This design was run with a modified .lib file in place of the original IHP SG13G2 PDK's. Gate delays, capacitances and power were changed (see the excerpt below), so these are not the results of the original IHP SG13G2. The PDK's .lef, .gds and wire RC files are unchanged.

File: src/rtl/debug_display_scheduler.sv
// Four-digit seven-segment debug display sequencer: fetches one register per frame
// over a shared debug read port and scans the latched 16-bit value across the digits.
module debug_display_scheduler #(
    parameter int REFRESH_DIV = 50000,
    parameter int TIMEOUT     = 255
) (
    input  logic        clk,
    input  logic        reset,
    input  logic [4:0]  test,
    input  logic        half,
    output logic        rd_req,
    output logic [4:0]  rd_addr,
    input  logic        rd_ack,
    input  logic [31:0] rd_data,
    output logic [6:0]  seg,
    output logic [3:0]  A,
    output logic        frame_done,
    output logic        err
);

    localparam int CNT_W  = (REFRESH_DIV > 2) ? $clog2(REFRESH_DIV) : 1;
    localparam int WAIT_W = (TIMEOUT > 1) ? $clog2(TIMEOUT + 1) : 1;
    localparam logic [CNT_W-1:0]  CNT_LAST  = CNT_W'(REFRESH_DIV - 1);
    localparam logic [WAIT_W-1:0] WAIT_LAST = WAIT_W'(TIMEOUT - 1);
    localparam logic [6:0] SEG_DASH = 7'b1111110;
    localparam logic [6:0] SEG_OFF  = 7'b1111111;

    typedef enum logic {IDLE, REQ} state_t;

    state_t             state, state_nxt;
    logic [CNT_W-1:0]   cnt_p0;
    logic [1:0]         digit_p0;
    logic               first_p0;
    logic               frame_start;
    logic [WAIT_W-1:0]  wcnt;
    logic               half_q;
    logic [15:0]        disp_val;
    logic               load, ack_hit, to_hit;
    logic [3:0]         nib;

    function automatic logic [6:0] hex_glyph(input logic [3:0] v);
        logic [6:0] g;
        case (v)
            4'h0: g = 7'b0000001;
            4'h1: g = 7'b1001111;
            4'h2: g = 7'b0010010;
            4'h3: g = 7'b0000110;
            4'h4: g = 7'b1001100;
            4'h5: g = 7'b0100100;
            4'h6: g = 7'b0100000;
            4'h7: g = 7'b0001111;
            4'h8: g = 7'b0000000;
            4'h9: g = 7'b0000100;
            4'hA: g = 7'b0001000;
            4'hB: g = 7'b1100000;
            4'hC: g = 7'b0110001;
            4'hD: g = 7'b1000010;
            4'hE: g = 7'b0110000;
            default: g = 7'b0111000;
        endcase
        return g;
    endfunction

    // Stage p0: scan counter; first_p0 makes the first post-reset cycle a frame start
    always_ff @(posedge clk or negedge reset) begin
        if (!reset) begin
            cnt_p0   <= '0;
            digit_p0 <= 2'd0;
            first_p0 <= 1'b1;
        end else begin
            first_p0 <= 1'b0;
            if (cnt_p0 == CNT_LAST) begin
                cnt_p0   <= '0;
                digit_p0 <= digit_p0 + 2'd1;
            end else begin
                cnt_p0 <= cnt_p0 + 1'b1;
            end
        end
    end

    assign frame_start = first_p0 | ((cnt_p0 == CNT_LAST) && (digit_p0 == 2'd3));

    always_comb begin
        state_nxt = state;
        load      = 1'b0;
        ack_hit   = 1'b0;
        to_hit    = 1'b0;
        case (state)
            IDLE: begin
                if (frame_start) begin
                    state_nxt = REQ;
                    load      = 1'b1;
                end
            end
            REQ: begin
                if (rd_ack) begin
                    ack_hit   = 1'b1;
                    state_nxt = IDLE;
                end else if (wcnt == WAIT_LAST) begin
                    to_hit    = 1'b1;
                    state_nxt = IDLE;
                end
            end
            default: state_nxt = IDLE;
        endcase
    end

    always_ff @(posedge clk or negedge reset) begin
        if (!reset) begin
            state      <= IDLE;
            rd_addr    <= 5'd0;
            half_q     <= 1'b0;
            wcnt       <= '0;
            disp_val   <= 16'd0;
            frame_done <= 1'b0;
            err        <= 1'b0;
        end else begin
            state      <= state_nxt;
            frame_done <= ack_hit;
            if (load) begin
                rd_addr <= test;
                half_q  <= half;
                wcnt    <= '0;
            end else if (state == REQ) begin
                wcnt <= wcnt + 1'b1;
            end
            if (ack_hit) begin
                disp_val <= half_q ? rd_data[31:16] : rd_data[15:0];
                err      <= 1'b0;
            end else if (to_hit) begin
                err <= 1'b1;
            end
        end
    end

    // Decoded from the state register so an asynchronous reset drops it at once
    assign rd_req = (state == REQ);

    assign nib = disp_val[4*digit_p0 +: 4];

    // Stage p1: registered segment and anode drives
    always_ff @(posedge clk or negedge reset) begin
        if (!reset) begin
            seg <= SEG_OFF;
            A   <= 4'hF;
        end else begin
            A   <= ~(4'b0001 << digit_p0);
            seg <= err ? SEG_DASH : hex_glyph(nib);
        end
    end

endmodule

File: config.mk
export PLATFORM = ihp-sg13g2
export DESIGN_NAME = debug_display_scheduler
export DESIGN_NICKNAME = d
export VERILOG_FILES = /design/src/rtl/debug_display_scheduler.sv
export SDC_FILE = /design/constraint.sdc
export NUM_CORES = 1
export LEC_CHECK = 0
export BUFFER_PORTS_ARGS = -buffer_cell sg13g2_buf_4
export CORE_MARGIN = 24
export CORE_UTILIZATION = 40
export CTS_BUF_LIST = sg13g2_buf_8
export DETAILED_ROUTE_END_ITERATION = 8
export HOLD_SLACK_MARGIN = 0.1
export LIB_FILES = /design/modified/sg13g2_stdcell_typ_1p20V_25C.lib
export PLACE_DENSITY = 0.63
export SYNTH_ARGS = -nofsm -noshare
export SYNTH_HDL_FRONTEND = slang
export SYNTH_SLANG_ARGS = --single-unit
File: constraint.sdc
create_clock -name clk -period 4.2 [get_ports clk]
set_clock_uncertainty 0.15 [all_clocks]
set_input_delay 1.05 -clock clk [delete_from_list [all_inputs] [get_ports clk]]
set_output_delay 1.05 -clock clk [all_outputs]
set_load 0.05 [all_outputs]
File: ihp-sg13g2_excerpts/config.mk
# From ihp-sg13g2/config.mk (excerpt)
# A value set with ?= is a default, which the design's own settings replace.
export DONT_USE_CELLS += \
sg13g2_lgcp_1 \
sg13g2_sighold \
sg13g2_slgcp_1 \
sg13g2_dfrbp_2
export IO_PLACER_V ?= Metal2
export IO_PLACER_H ?= Metal3
export CORE_MARGIN ?= 17.5
export PLACE_DENSITY ?= 0.65
export MIN_ROUTING_LAYER    ?= Metal2
export MAX_ROUTING_LAYER    ?= Metal5
File: ihp-sg13g2_excerpts/tech.lef
# From ihp-sg13g2/lef/sg13g2_tech.lef (excerpt)
LAYER Metal1
  TYPE ROUTING ;
  DIRECTION HORIZONTAL ;
  PITCH 0.42 ;
  WIDTH 0.16 ;
END Metal1
LAYER Metal2
  TYPE ROUTING ;
  DIRECTION VERTICAL ;
  PITCH 0.48 ;
  WIDTH 0.20 ;
END Metal2
LAYER Metal3
  TYPE ROUTING ;
  DIRECTION HORIZONTAL ;
  PITCH 0.42 ;
  WIDTH 0.20 ;
END Metal3
LAYER Metal4
  TYPE ROUTING ;
  DIRECTION VERTICAL ;
  PITCH 0.48 ;
  WIDTH 0.20 ;
END Metal4
LAYER Metal5
  TYPE ROUTING ;
  DIRECTION HORIZONTAL ;
  PITCH 0.42 ;
  WIDTH 0.20 ;
END Metal5
# From ihp-sg13g2/lef/sg13g2_stdcell.lef (excerpt)
SITE CoreSite
  CLASS CORE ;
  SIZE 0.48 BY 3.78 ;
END CoreSite
File: ihp-sg13g2_excerpts/setRC.tcl
# From ihp-sg13g2/setRC.tcl (excerpt)
# kohm/um and pF/um, for estimates until the routed wires are extracted.
set_layer_rc -layer Metal2 -resistance 2.53519E-03 -capacitance 1.69121E-04
set_layer_rc -layer Metal3 -resistance 1.54329E-03 -capacitance 1.82832E-04
set_layer_rc -layer Metal4 -resistance 6.31424E-04 -capacitance 1.66454E-04
set_layer_rc -layer Metal5 -resistance 6.84051E-04 -capacitance 8.57431E-05
set_wire_rc -signal -resistance 2.07259E-03 -capacitance 1.73072E-04
set_wire_rc -clock -resistance 2.48603E-03 -capacitance 1.44812E-04
File: ihp-sg13g2_excerpts/modified/cells.lib
/* modified .lib: these are not the original PDK's values */
/* An excerpt, not the whole library; the values are the modified ones that the flow read. Cells:
   for some kinds of gate, the type with the most total area after synthesis. It also covers part of
   the worst setup path after layout. Some of that path's arcs have their delay table, with only the
   index points near the path's slews and loads. Where several tables fit an arc's edges, the
   slowest sets its delay; tables that set no delay on this path are left out. Further tables are
   examples, with their first few index points only. Everything else is left out. */
/* /design/modified/sg13g2_stdcell_typ_1p20V_25C.lib (modified) */
library (sg13g2_stdcell_typ_1p20V_25C) {
  delay_model : table_lookup;
  capacitive_load_unit (1,pf);
  leakage_power_unit : "1pW";
  time_unit : "1ns";
  voltage_unit : "1V";
  input_threshold_pct_fall : 50;
  input_threshold_pct_rise : 50;
  nom_voltage : 1.2;
  output_threshold_pct_fall : 50;
  output_threshold_pct_rise : 50;
  slew_lower_threshold_pct_fall : 20;
  slew_lower_threshold_pct_rise : 20;
  slew_upper_threshold_pct_fall : 80;
  slew_upper_threshold_pct_rise : 80;
  power_lut_template (POWER_7x7ds1) {
    variable_1 : input_transition_time;
    variable_2 : total_output_net_capacitance;
  }
  lu_table_template (TIMING_DELAY_7x7ds1) {
    variable_1 : input_net_transition;
    variable_2 : total_output_net_capacitance;
  }
  power_lut_template (passive_POWER_7x1ds1) {
    variable_1 : input_transition_time;
  }
  cell (sg13g2_a21oi_1) {
    area : 9.072;
    cell_leakage_power : 104.174;
    pin (Y) {
      direction : "output";
      function : "!((A1*A2)+B1)";
    }
    pin (A1) {
      direction : "input";
      capacitance : 0.00337559;
    }
    pin (A2) {
      direction : "input";
      capacitance : 0.00341543;
    }
    pin (B1) {
      direction : "input";
      capacitance : 0.00322368;
    }
  }
  cell (sg13g2_a21oi_2) {
    area : 14.5152;
    pin (Y) {
      direction : "output";
      function : "!((A1*A2)+B1)";
      timing () {
        related_pin : "A2";
        timing_sense : negative_unate;
        timing_type : combinational;
        cell_rise (TIMING_DELAY_7x7ds1) {
          index_1 ("0.0966, 0.174, 0.3294");
          index_2 ("0.001, 0.0468, 0.078, 0.1296");
          values ( \
            "0.133533, 0.372055, 0.525832, 0.779622", \
            "0.16071, 0.419375, 0.574724, 0.828692", \
            "0.195573, 0.502962, 0.668083, 0.927268" \
          );
        }
      }
    }
    pin (A1) {
      direction : "input";
      capacitance : 0.0065106;
    }
    pin (A2) {
      direction : "input";
      capacitance : 0.00680991;
    }
    pin (B1) {
      direction : "input";
      capacitance : 0.00631692;
    }
  }
  cell (sg13g2_and2_1) {
    area : 9.072;
    cell_leakage_power : 152.747;
    pin (X) {
      direction : "output";
      function : "(A*B)";
      timing () {
        related_pin : "A";
        timing_sense : positive_unate;
        timing_type : combinational;
        cell_rise (TIMING_DELAY_7x7ds1) {
          index_1 ("0.0186, 0.0966");
          index_2 ("0.001, 0.0234, 0.039");
          values ( \
            "0.10475, 0.21343, 0.28248", \
            "0.15561, 0.265827, 0.334758" \
          );
        }
      }
    }
    pin (A) {
      direction : "input";
      capacitance : 0.00292394;
    }
    pin (B) {
      direction : "input";
      capacitance : 0.00291654;
    }
  }
  cell (sg13g2_buf_1) {
    area : 7.2576;
    cell_leakage_power : 88.2536;
    pin (X) {
      direction : "output";
      function : "A";
      timing () {
        related_pin : "A";
        timing_sense : positive_unate;
        timing_type : combinational;
        cell_rise (TIMING_DELAY_7x7ds1) {
          index_1 ("0.0186, 0.0966, 0.174");
          index_2 ("0.001, 0.0234, 0.039");
          values ( \
            "0.0521859, 0.121081, 0.166836", \
            "0.087123, 0.156689, 0.202519", \
            "0.108977, 0.179318, 0.22506" \
          );
        }
      }
    }
    pin (A) {
      direction : "input";
      capacitance : 0.00287451;
    }
  }
  cell (sg13g2_dfrbpq_1) {
    area : 48.9888;
    cell_leakage_power : 520.726;
    pin (Q) {
      direction : "output";
      function : "IQ";
      timing () {
        related_pin : "CLK";
        timing_sense : non_unate;
        timing_type : rising_edge;
        cell_rise (TIMING_DELAY_7x7ds1) {
          index_1 ("0.0186, 0.0966, 0.174");
          index_2 ("0.001, 0.0234, 0.039");
          values ( \
            "0.171943, 0.243712, 0.291359", \
            "0.213271, 0.285672, 0.333447", \
            "0.241507, 0.313775, 0.361538" \
          );
        }
      }
    }
    pin (CLK) {
      direction : "input";
      capacitance : 0.00290816;
      internal_power () {
        rise_power (passive_POWER_7x1ds1) {
          index_1 ("0.0186, 0.0966");
          values ( \
            "0.0111573, 0.0107671" \
          );
        }
      }
    }
    pin (D) {
      direction : "input";
      capacitance : 0.0014906;
    }
    pin (RESET_B) {
      direction : "input";
      capacitance : 0.00534099;
    }
    ff (IQ,IQN) {
      clear : "RESET_B'";
      clocked_on : "CLK";
      next_state : "D";
    }
  }
  cell (sg13g2_inv_1) {
    area : 5.4432;
    cell_leakage_power : 40.9521;
    pin (Y) {
      direction : "output";
      function : "!(A)";
      timing () {
        related_pin : "A";
        timing_sense : negative_unate;
        timing_type : combinational;
        cell_rise (TIMING_DELAY_7x7ds1) {
          index_1 ("0.0186, 0.0966, 0.174");
          index_2 ("0.001, 0.0234, 0.039");
          values ( \
            "0.0211816, 0.0874438, 0.131981", \
            "0.0410284, 0.1312, 0.177512", \
            "0.0509431, 0.165861, 0.217574" \
          );
        }
      }
    }
    pin (A) {
      direction : "input";
      capacitance : 0.00375636;
    }
  }
  cell (sg13g2_mux2_1) {
    area : 18.144;
    pin (X) {
      direction : "output";
      function : "(!S*A0)+(S*A1)";
      timing () {
        related_pin : "S";
        timing_sense : negative_unate;
        timing_type : combinational;
        when : "(A0 * !A1)";
        cell_fall (TIMING_DELAY_7x7ds1) {
          index_1 ("0.174, 0.3294, 0.6408");
          index_2 ("0.001, 0.0234");
          values ( \
            "0.218391, 0.292843", \
            "0.252874, 0.327432", \
            "0.303311, 0.377897" \
          );
        }
      }
    }
    pin (A0) {
      direction : "input";
      capacitance : 0.00408741;
    }
    pin (A1) {
      direction : "input";
      capacitance : 0.00424038;
    }
    pin (S) {
      direction : "input";
      capacitance : 0.00742396;
    }
  }
  cell (sg13g2_mux4_1) {
    area : 38.1024;
    cell_leakage_power : 520.772;
    pin (X) {
      direction : "output";
      function : "(A0*(!S0*!S1))+(A1*(S0*!S1))+(A2*(!S0*S1))+(A3*(S0*S1))";
    }
    pin (A0) {
      direction : "input";
      capacitance : 0.00409013;
    }
    pin (A1) {
      direction : "input";
      capacitance : 0.00405682;
    }
    pin (A2) {
      direction : "input";
      capacitance : 0.00408814;
    }
    pin (A3) {
      direction : "input";
      capacitance : 0.00417893;
    }
    pin (S0) {
      direction : "input";
      capacitance : 0.0121257;
    }
    pin (S1) {
      direction : "input";
      capacitance : 0.00737653;
    }
  }
  cell (sg13g2_nand2_1) {
    area : 7.2576;
    cell_leakage_power : 60.1217;
    pin (Y) {
      direction : "output";
      function : "!(A*B)";
      internal_power () {
        related_pin : "B";
        rise_power (POWER_7x7ds1) {
          index_1 ("0.0186, 0.0966");
          index_2 ("0.001, 0.0234");
          values ( \
            "0.00172634, 0.00185691", \
            "0.00159133, 0.00173643" \
          );
        }
      }
    }
    pin (A) {
      direction : "input";
      capacitance : 0.00303023;
    }
    pin (B) {
      direction : "input";
      capacitance : 0.00312703;
    }
  }
  cell (sg13g2_nand4_1) {
    area : 10.8864;
    pin (Y) {
      direction : "output";
      function : "!(A*B*C*D)";
      timing () {
        related_pin : "D";
        timing_sense : negative_unate;
        timing_type : combinational;
        cell_fall (TIMING_DELAY_7x7ds1) {
          index_1 ("0.0966, 0.174");
          index_2 ("0.001, 0.0234, 0.039");
          values ( \
            "0.171895, 0.458176, 0.652374", \
            "0.19987, 0.495229, 0.690277" \
          );
        }
      }
    }
    pin (A) {
      direction : "input";
      capacitance : 0.00301458;
    }
    pin (B) {
      direction : "input";
      capacitance : 0.00316086;
    }
    pin (C) {
      direction : "input";
      capacitance : 0.00318052;
    }
    pin (D) {
      direction : "input";
      capacitance : 0.00314931;
    }
  }
  cell (sg13g2_nor2b_1) {
    area : 9.072;
    cell_leakage_power : 160.217;
    pin (Y) {
      direction : "output";
      function : "!(A+!B_N)";
      timing () {
        related_pin : "A";
        timing_sense : negative_unate;
        timing_type : combinational;
        cell_rise (TIMING_DELAY_7x7ds1) {
          index_1 ("0.0186, 0.0966");
          index_2 ("0.001, 0.0234, 0.039");
          values ( \
            "0.0392074, 0.186578, 0.286664", \
            "0.0646621, 0.22573, 0.325944" \
          );
        }
      }
    }
    pin (A) {
      direction : "input";
      capacitance : 0.00362512;
    }
    pin (B_N) {
      direction : "input";
      capacitance : 0.00280975;
    }
  }
  cell (sg13g2_o21ai_1) {
    area : 9.072;
    cell_leakage_power : 101.312;
    pin (Y) {
      direction : "output";
      function : "!((A1+A2)*B1)";
      timing () {
        related_pin : "A1";
        timing_sense : negative_unate;
        timing_type : combinational;
        cell_rise (TIMING_DELAY_7x7ds1) {
          index_1 ("0.0186, 0.0966, 0.174");
          index_2 ("0.001, 0.0234");
          values ( \
            "0.102936, 0.344386", \
            "0.146836, 0.394289", \
            "0.175381, 0.436998" \
          );
        }
      }
    }
    pin (A1) {
      direction : "input";
      capacitance : 0.00384357;
    }
    pin (A2) {
      direction : "input";
      capacitance : 0.00380828;
    }
    pin (B1) {
      direction : "input";
      capacitance : 0.00365898;
    }
  }
  cell (sg13g2_or4_1) {
    area : 14.5152;
    cell_leakage_power : 157.618;
    pin (X) {
      direction : "output";
      function : "(A+B+C+D)";
      timing () {
        related_pin : "B";
        timing_sense : positive_unate;
        timing_type : combinational;
        cell_fall (TIMING_DELAY_7x7ds1) {
          index_1 ("0.174, 0.3294, 0.6408, 1.263");
          index_2 ("0.001, 0.0234");
          values ( \
            "0.339209, 0.469882", \
            "0.384997, 0.520058", \
            "0.450348, 0.5941", \
            "0.531973, 0.694777" \
          );
        }
      }
    }
    pin (A) {
      direction : "input";
      capacitance : 0.00287251;
    }
    pin (B) {
      direction : "input";
      capacitance : 0.00277184;
    }
    pin (C) {
      direction : "input";
      capacitance : 0.00273547;
    }
    pin (D) {
      direction : "input";
      capacitance : 0.00264434;
    }
  }
  cell (sg13g2_tiehi) {
    area : 7.2576;
    cell_leakage_power : 66.1954;
    pin (L_HI) {
      direction : "output";
      function : "1";
    }
  }
  cell (sg13g2_xnor2_1) {
    area : 14.5152;
    cell_leakage_power : 120.756;
    pin (Y) {
      direction : "output";
      function : "!(A^B)";
      timing () {
        related_pin : "A";
        timing_sense : non_unate;
        timing_type : combinational;
        cell_rise (TIMING_DELAY_7x7ds1) {
          index_1 ("0.0186, 0.0966, 0.174");
          index_2 ("0.001, 0.0234, 0.039");
          values ( \
            "0.0527642, 0.180823, 0.268057", \
            "0.0794797, 0.212026, 0.299613", \
            "0.0960758, 0.238976, 0.32732" \
          );
        }
      }
      internal_power () {
        related_pin : "B";
        rise_power (POWER_7x7ds1) {
          index_1 ("0.0186, 0.0966");
          index_2 ("0.001, 0.0234, 0.039");
          values ( \
            "0.00596599, 0.0059412, 0.00580585", \
            "0.0057131, 0.00583134, 0.00580261" \
          );
        }
      }
    }
    pin (A) {
      direction : "input";
      capacitance : 0.00663371;
    }
    pin (B) {
      direction : "input";
      capacitance : 0.00600421;
    }
  }
}
Results with the modified .lib:
======== Word level (Yosys, flattened, before mapping) ========
Memory sizes are Yosys's and may differ from the RTL's.
Index checks and enable logic that the tools add are counted.
cells by class
  add/sub/neg operators ................... 3
  eq/ne operators ......................... 3
  shift operators ......................... 2
  multiplexer cells ....................... 17
  bitwise gates (word level) .............. 3
  reductions and logical operators ........ 3
operators by type and width
  operator                 number
  $mux W16                 2
  $add A16 B1 Y16 const B  1
  $eq A16 B16 Y1 const B   1
  $mux W8                  2
  $shiftx A16 B5 Y4        1
  $mux W1                  11
  $add A8 B1 Y8 const B    1
  $eq A8 B8 Y1 const B     1
  $mux W7                  1
  $not A4 Y4               1
  $reduce_bool A2 Y1       2
  $shl A1 B2 Y4 const A    1
  $add A2 B1 Y2 const B    1
  $eq A2 B2 Y1 const B     1
  $pmux W1 S2              1
  $logic_and A1 B1 Y1      1
  $not A1 Y1               1
  $or A1 B1 Y1             1
word-level totals
  register bits ........................... 63
  memory bits (read-only) ................. 112
  input port bits ......................... 41
  output and inout bits ................... 19
  word-level logic and storage cells ...... 44
  memories ................................ 1
memories
  name              depth  width  rd ports  clocked after memory_dff  wr ports  RTL line  RTL
  (name not given)  16     7      1         0                         0         43        case (v)

======== Logic depth before layout (Yosys ltp) ========
  depth after elaboration ................. 6
  depth in mapped cells ................... 7
  gate-level depth less buffers ........... 5

======== Worst setup path before layout ========
No wires, ideal clock.
  path kind ............................... reg-to-reg
  start ................................... register cnt_p0[10]
  end ..................................... register rd_addr[0]
  setup time .............................. 0.138 ns
  arrival time ............................ 1.664 ns
  required time ........................... 3.912 ns
  path slack .............................. 2.248 ns
  stages on the path, launching flop included .. 7
  buffers on the path ..................... 1
  clock period less this slack ............ 1.952 ns
  cell sequence ........................... dfrbpq_1 -> nor4_2 -> nand4_1 -> or4_1 -> buf_4 -> a21oi_2 -> mux2_1
on the way
  cells in the longest elaborated chain, start to end .. 5
ends and longest elaborated chain
  what                    RTL line  RTL
  start, declared         31        logic [CNT_W-1:0] cnt_p0;
  start signal, assigned  76        cnt_p0 <= cnt_p0 + 1'b1;
  $eq A16 B16 Y1          81        assign frame_start = first_p0 | ((cnt_p0 == CNT_LAST) && (digit_p0 == 2'd3));
  $logic_and A1 B1 Y1     81
  $or A1 B1 Y1            81
  $mux W1                 90        if (frame_start) begin
  $mux W1                 88        case (state)
  end signal, assigned    121       rd_addr <= test;
  end, declared           12        output logic [4:0] rd_addr,
Every way passes these cells.
A chain may end at the register's enable or synchronous reset.

======== Worst setup path after layout ========
  start ................................... register cnt_p0[3]
  end ..................................... register half_q
on the way
  cells in the longest elaborated chain, start to end .. 5
ends and longest elaborated chain
  what                  RTL line  RTL
  $eq A16 B16 Y1        81
  $logic_and A1 B1 Y1   81
  $or A1 B1 Y1          81
  $mux W1               90
  $mux W1               88
  end signal, assigned  122       half_q <= half;
  end, declared         36        logic half_q;
Every way passes these cells.

======== Use of the excerpt's cells after synthesis ========
cells by type
  cell              number  area of all instances (um^2)
  dfrbpq_1          63      3086.3
  nand2_1           38      275.8
  xnor2_1           17      246.8
  o21ai_1           27      244.9
  a21oi_1           22      199.6
  nor2b_1           21      190.5
  mux4_1            4       152.4
  inv_1             20      108.9
  mux2_1            6       108.9
  buf_1             14      101.6
  nand4_1           8       87.1
  and2_1            3       27.2
  a21oi_2           1       14.5
  or4_1             1       14.5
  tiehi             1       7.3
  other types (13)  63      631.4
  total             309     5497.6

======== Slew, load and delay along the final worst setup path ========
With extracted wires. A load is pins plus wire; the timer also models wire resistance, so a delay can differ from the table's value at that load.
launch
  path kind ............................... reg-to-reg
  clock arrival at the launching flip-flop .. 0.2540 ns
arc by arc
  cell      pins    edges       wire delay to the input (ns)  input slew (ns)  load (pF)  arc delay (ns)  arrival at the output (ns)
  dfrbpq_1  CLK->Q  rise->rise  0.0000                        0.0283           0.0198     0.2374          0.4914
  nand4_1   D->Y    rise->fall  0.0003                        0.0968           0.0266     0.4977          0.9894
  or4_1     B->X    fall->fall  0.0006                        0.4969           0.0216     0.5480          1.5380
  a21oi_2   A2->Y   fall->rise  0.0005                        0.1691           0.0565     0.4642          2.0028
  mux2_1    S->X    rise->fall  0.0010                        0.4353           0.0030     0.2768          2.2806
at the end point
  arrival time ............................ 2.2806 ns
  required time ........................... 4.1726 ns
  path slack .............................. 1.8920 ns

Results with the modified .lib:
==> flow_summary.json <==
{
  "tightest_slew_ns": 0.6636,
  "ctsResizeCount": 0,
  "clock_path_buffers": 2,
  "routabilityCongestion": 0.5123,
  "synthDistinctLibCells": 28,
  "status": "complete, but fails checks",
  "slew_violations": 0,
  "nFillCells": 737,
  "drtIter0Drc": 102,
  "violations": "fanout limit",
  "drv_fanout": 1,
  "final.setup.worst_slack_ns": 1.892,
  "track_usage_pct": 4.939,
  "route.detailed.drc": 0,
  "num_tap_cells": 0,
  "syn2layout_area_growth_pct": 24.36,
  "grt_pass1_wl_um": 14960,
  "netlist_area_um2": 5498,
  "cts.sinks": 63,
  "syn_inst": 309,
  "required_ns": 4.17,
  "cts_tree": "done",
  "antenna_left": 0,
  "critPathMaxFanout": 6,
  "r2r_slack_ns": 1.89,
  "layout.nets": 440,
  "cp-start-kind": "register",
  "ys_seq_area_share_pct": 56.14,
  "io_pins": 60,
  "post-route-min-period_ns": 2.308,
  "tns_ns": 0,
  "num_antenna_cells": 0,
  "hold_viol_final": 0,
  "grt_overflow": 0,
  "multi_input_area_um2": 2161,
  "via_per_inst": 5.721,
  "critical_path.cell_chain": "nand4_1 -> or4_1 -> a21oi_2 -> mux2_1",
  "period_share_pct": 54.95,
  "cts_made_buffers": 17,
  "final-seq-area_um2": 3086,
  "fmax_mhz": 433.3,
  "worstPathArrival_ns": 2.28,
  "cts_htree_levels": 4,
  "min_path_type": "reg2reg",
  "grt_pass1_vias": 2434,
  "first_pass_iters": 4,
  "relSlewSlack_pct": 73.53,
  "num_vias": 2277,
  "antenna_found_initial": 0,
  "postSynthAreaPerCell_um2": 17.79,
  "grt_max_degree": 17,
  "leakagePower_uw": 0.4905,
  "wl_per_cell_um": 23.29,
  "cp-end-kind": "register",
  "postCtsSetupBuffers": 0,
  "dp_hpwl_um": 7303,
  "layout-drive-gt1-share_pct": 19.60,
  "rsz0062_at_grt": "false",
  "timing.max_cap.violations": 0,
  "ir_drop_mv": 2.614,
  "path_class": "reg2reg",
  "cp_slowest_cell": "or4_1",
  "rows": 30,
  "finalSetupViolCount": 0,
  "die_h_um": 165.2,
  "root_buffer": "buf_8",
  "die-area_um2": 27300,
  "clk_pin_slew_ns": 0.03,
  "preCtsSetupSlack_ns": 1.844,
  "hold_buffers": 0,
  "core_um2": 13280,
  "p_per_area_nw_per_um2": 246.0,
  "syn_nets": 350,
  "fp.dieW_um": 165.2,
  "yosysWarnings": 1,
  "yosys_register_bits": 63,
  "start_util_pct": 41.39,
  "io_buffer_count": 59,
  "clock_latency_ns": 0.25,
  "wirelength_um": 9269,
  "cp_slowest_stage_delay_ns": 0.55
}
-- registers in the layout, summed over array words and instances, names as in the netlist, 2 cells and up --
name,flops
seg,7
rd_addr,5
disp_val,16
wcnt,8
cnt_p0,16
digit_p0,2
A,4
-- final cells by class --
| cell class | instances | area share, % |
|---|---|---|
| Tie cell | 1 | 0.1062 |
| Clock buffer | 17 | 5.865 |
| Timing Repair Buffer | 88 | 15.61 |
| Sequential cell | 63 | 45.14 |
| Inverter | 20 | 1.592 |
| Multi-Input combinational cell | 208 | 31.61 |
| Clock inverter | 1 | 0.07962 |
-- metal layers --
metal | wire length (um) | GRT usage [%] | vias to the layer above
Metal1 | - | - | 1268
Metal2 | 4800 | 11.68 | 990
Metal3 | 4396 | 8.416 | 19
Metal4 | 72 | 0 | 0
Metal5 | 0 | 0 | -
-- logic make-up (layout without fill, tap and decap cells) --
| group | count (synthesis) | in the layout | share of synthesized area [%] |
|---|---|---|---|
| mux | 10 | 10 | 4.752 |
| other cells | 1 | 1 | 0.1320 |
| compound gates | 54 | 54 | 9.340 |
| xor+xnor | 25 | 25 | 6.601 |
| simple gates | 119 | 119 | 18.61 |
| buf+inv | 37 | 126 | 4.422 |
| flops | 63 | 63 | 56.14 |
-- power breakdown --
group	total [uW]	internal [uW]	switching (uW)
Sequential	1000	954	46.9
Clock	366	191	174
Combinational	315	109	205
-- cell usage after synthesis (all sizes together) --
cell | instances | area (um^2)
a21o | 2 | 25.40
a21oi | 23 | 214.1
a221oi | 2 | 29.03
and2 | 3 | 27.22
and4 | 1 | 14.52
buf | 17 | 134.3
dfrbpq | 63 | 3086
inv | 20 | 108.9
mux2 | 6 | 108.9
mux4 | 4 | 152.4
nand2 | 38 | 275.8
nand2b | 7 | 63.50
nand3 | 14 | 127.0
nand4 | 8 | 87.09
nor2 | 15 | 108.9
nor2b | 21 | 190.5
nor3 | 8 | 72.58
nor4 | 2 | 32.66
o21ai | 27 | 244.9
or2 | 1 | 9.072
or4 | 1 | 14.52
tiehi | 1 | 7.258
xnor2 | 17 | 246.8
xor2 | 8 | 116.1
-- worst paths after layout --
check	start	end	cells after the start
max reg2reg	cnt_p0[3]$_DFF_PN0_	half_q$_DFFE_PN0P_	4
max in group asynchronous	reset	cnt_p0[8]$_DFF_PN0_	4
min	cnt_p0[1]$_DFF_PN0_	cnt_p0[1]$_DFF_PN0_	1
min reg2reg	cnt_p0[1]$_DFF_PN0_	cnt_p0[1]$_DFF_PN0_	1
max	cnt_p0[3]$_DFF_PN0_	half_q$_DFFE_PN0P_	4
min in group asynchronous	reset	wcnt[4]$_DFFE_PN0P_	1
-- worst max-delay path, delay by kind of cell, from the launching register on --
family	cells	cell delay, ns
AOI/OAI and AO/OA	1	0.46
and+or+nand+nor	2	1.05
muxes	1	0.28
DFF	1	0.24
-- stage by stage --
stage	instances	area (um^2)	power [uW]	hold WS (ns)	util (%)
CTS	398	6837	1699	0.1760	51.48
global placement	380	6430	1324	0.1671	48.42
floorplan	309	5498	1216	0.1466	-
detailed placement	380	6430	1327	0.1652	48.42
global route	398	6837	1762	0.1853	51.48
finish	398	6837	1682	0.1711	51.48
-- layout by cell type (no fill, tap or decap), types with 2 or more instances in the layout --
cell,count
dfrbpq_1,63
o21ai_1,27
buf_4,59
a221oi_1,2
nand3_1,14
inv_1,21
nor2_1,15
nor3_1,8
a21o_1,2
mux2_1,6
nor2b_1,21
nand2_1,38
a21oi_1,22
and2_1,3
nand2b_1,7
xnor2_1,17
buf_1,29
nand4_1,8
buf_8,17
mux4_1,4
xor2_1,8
Note: power is estimated with default switching activity, not from simulation.
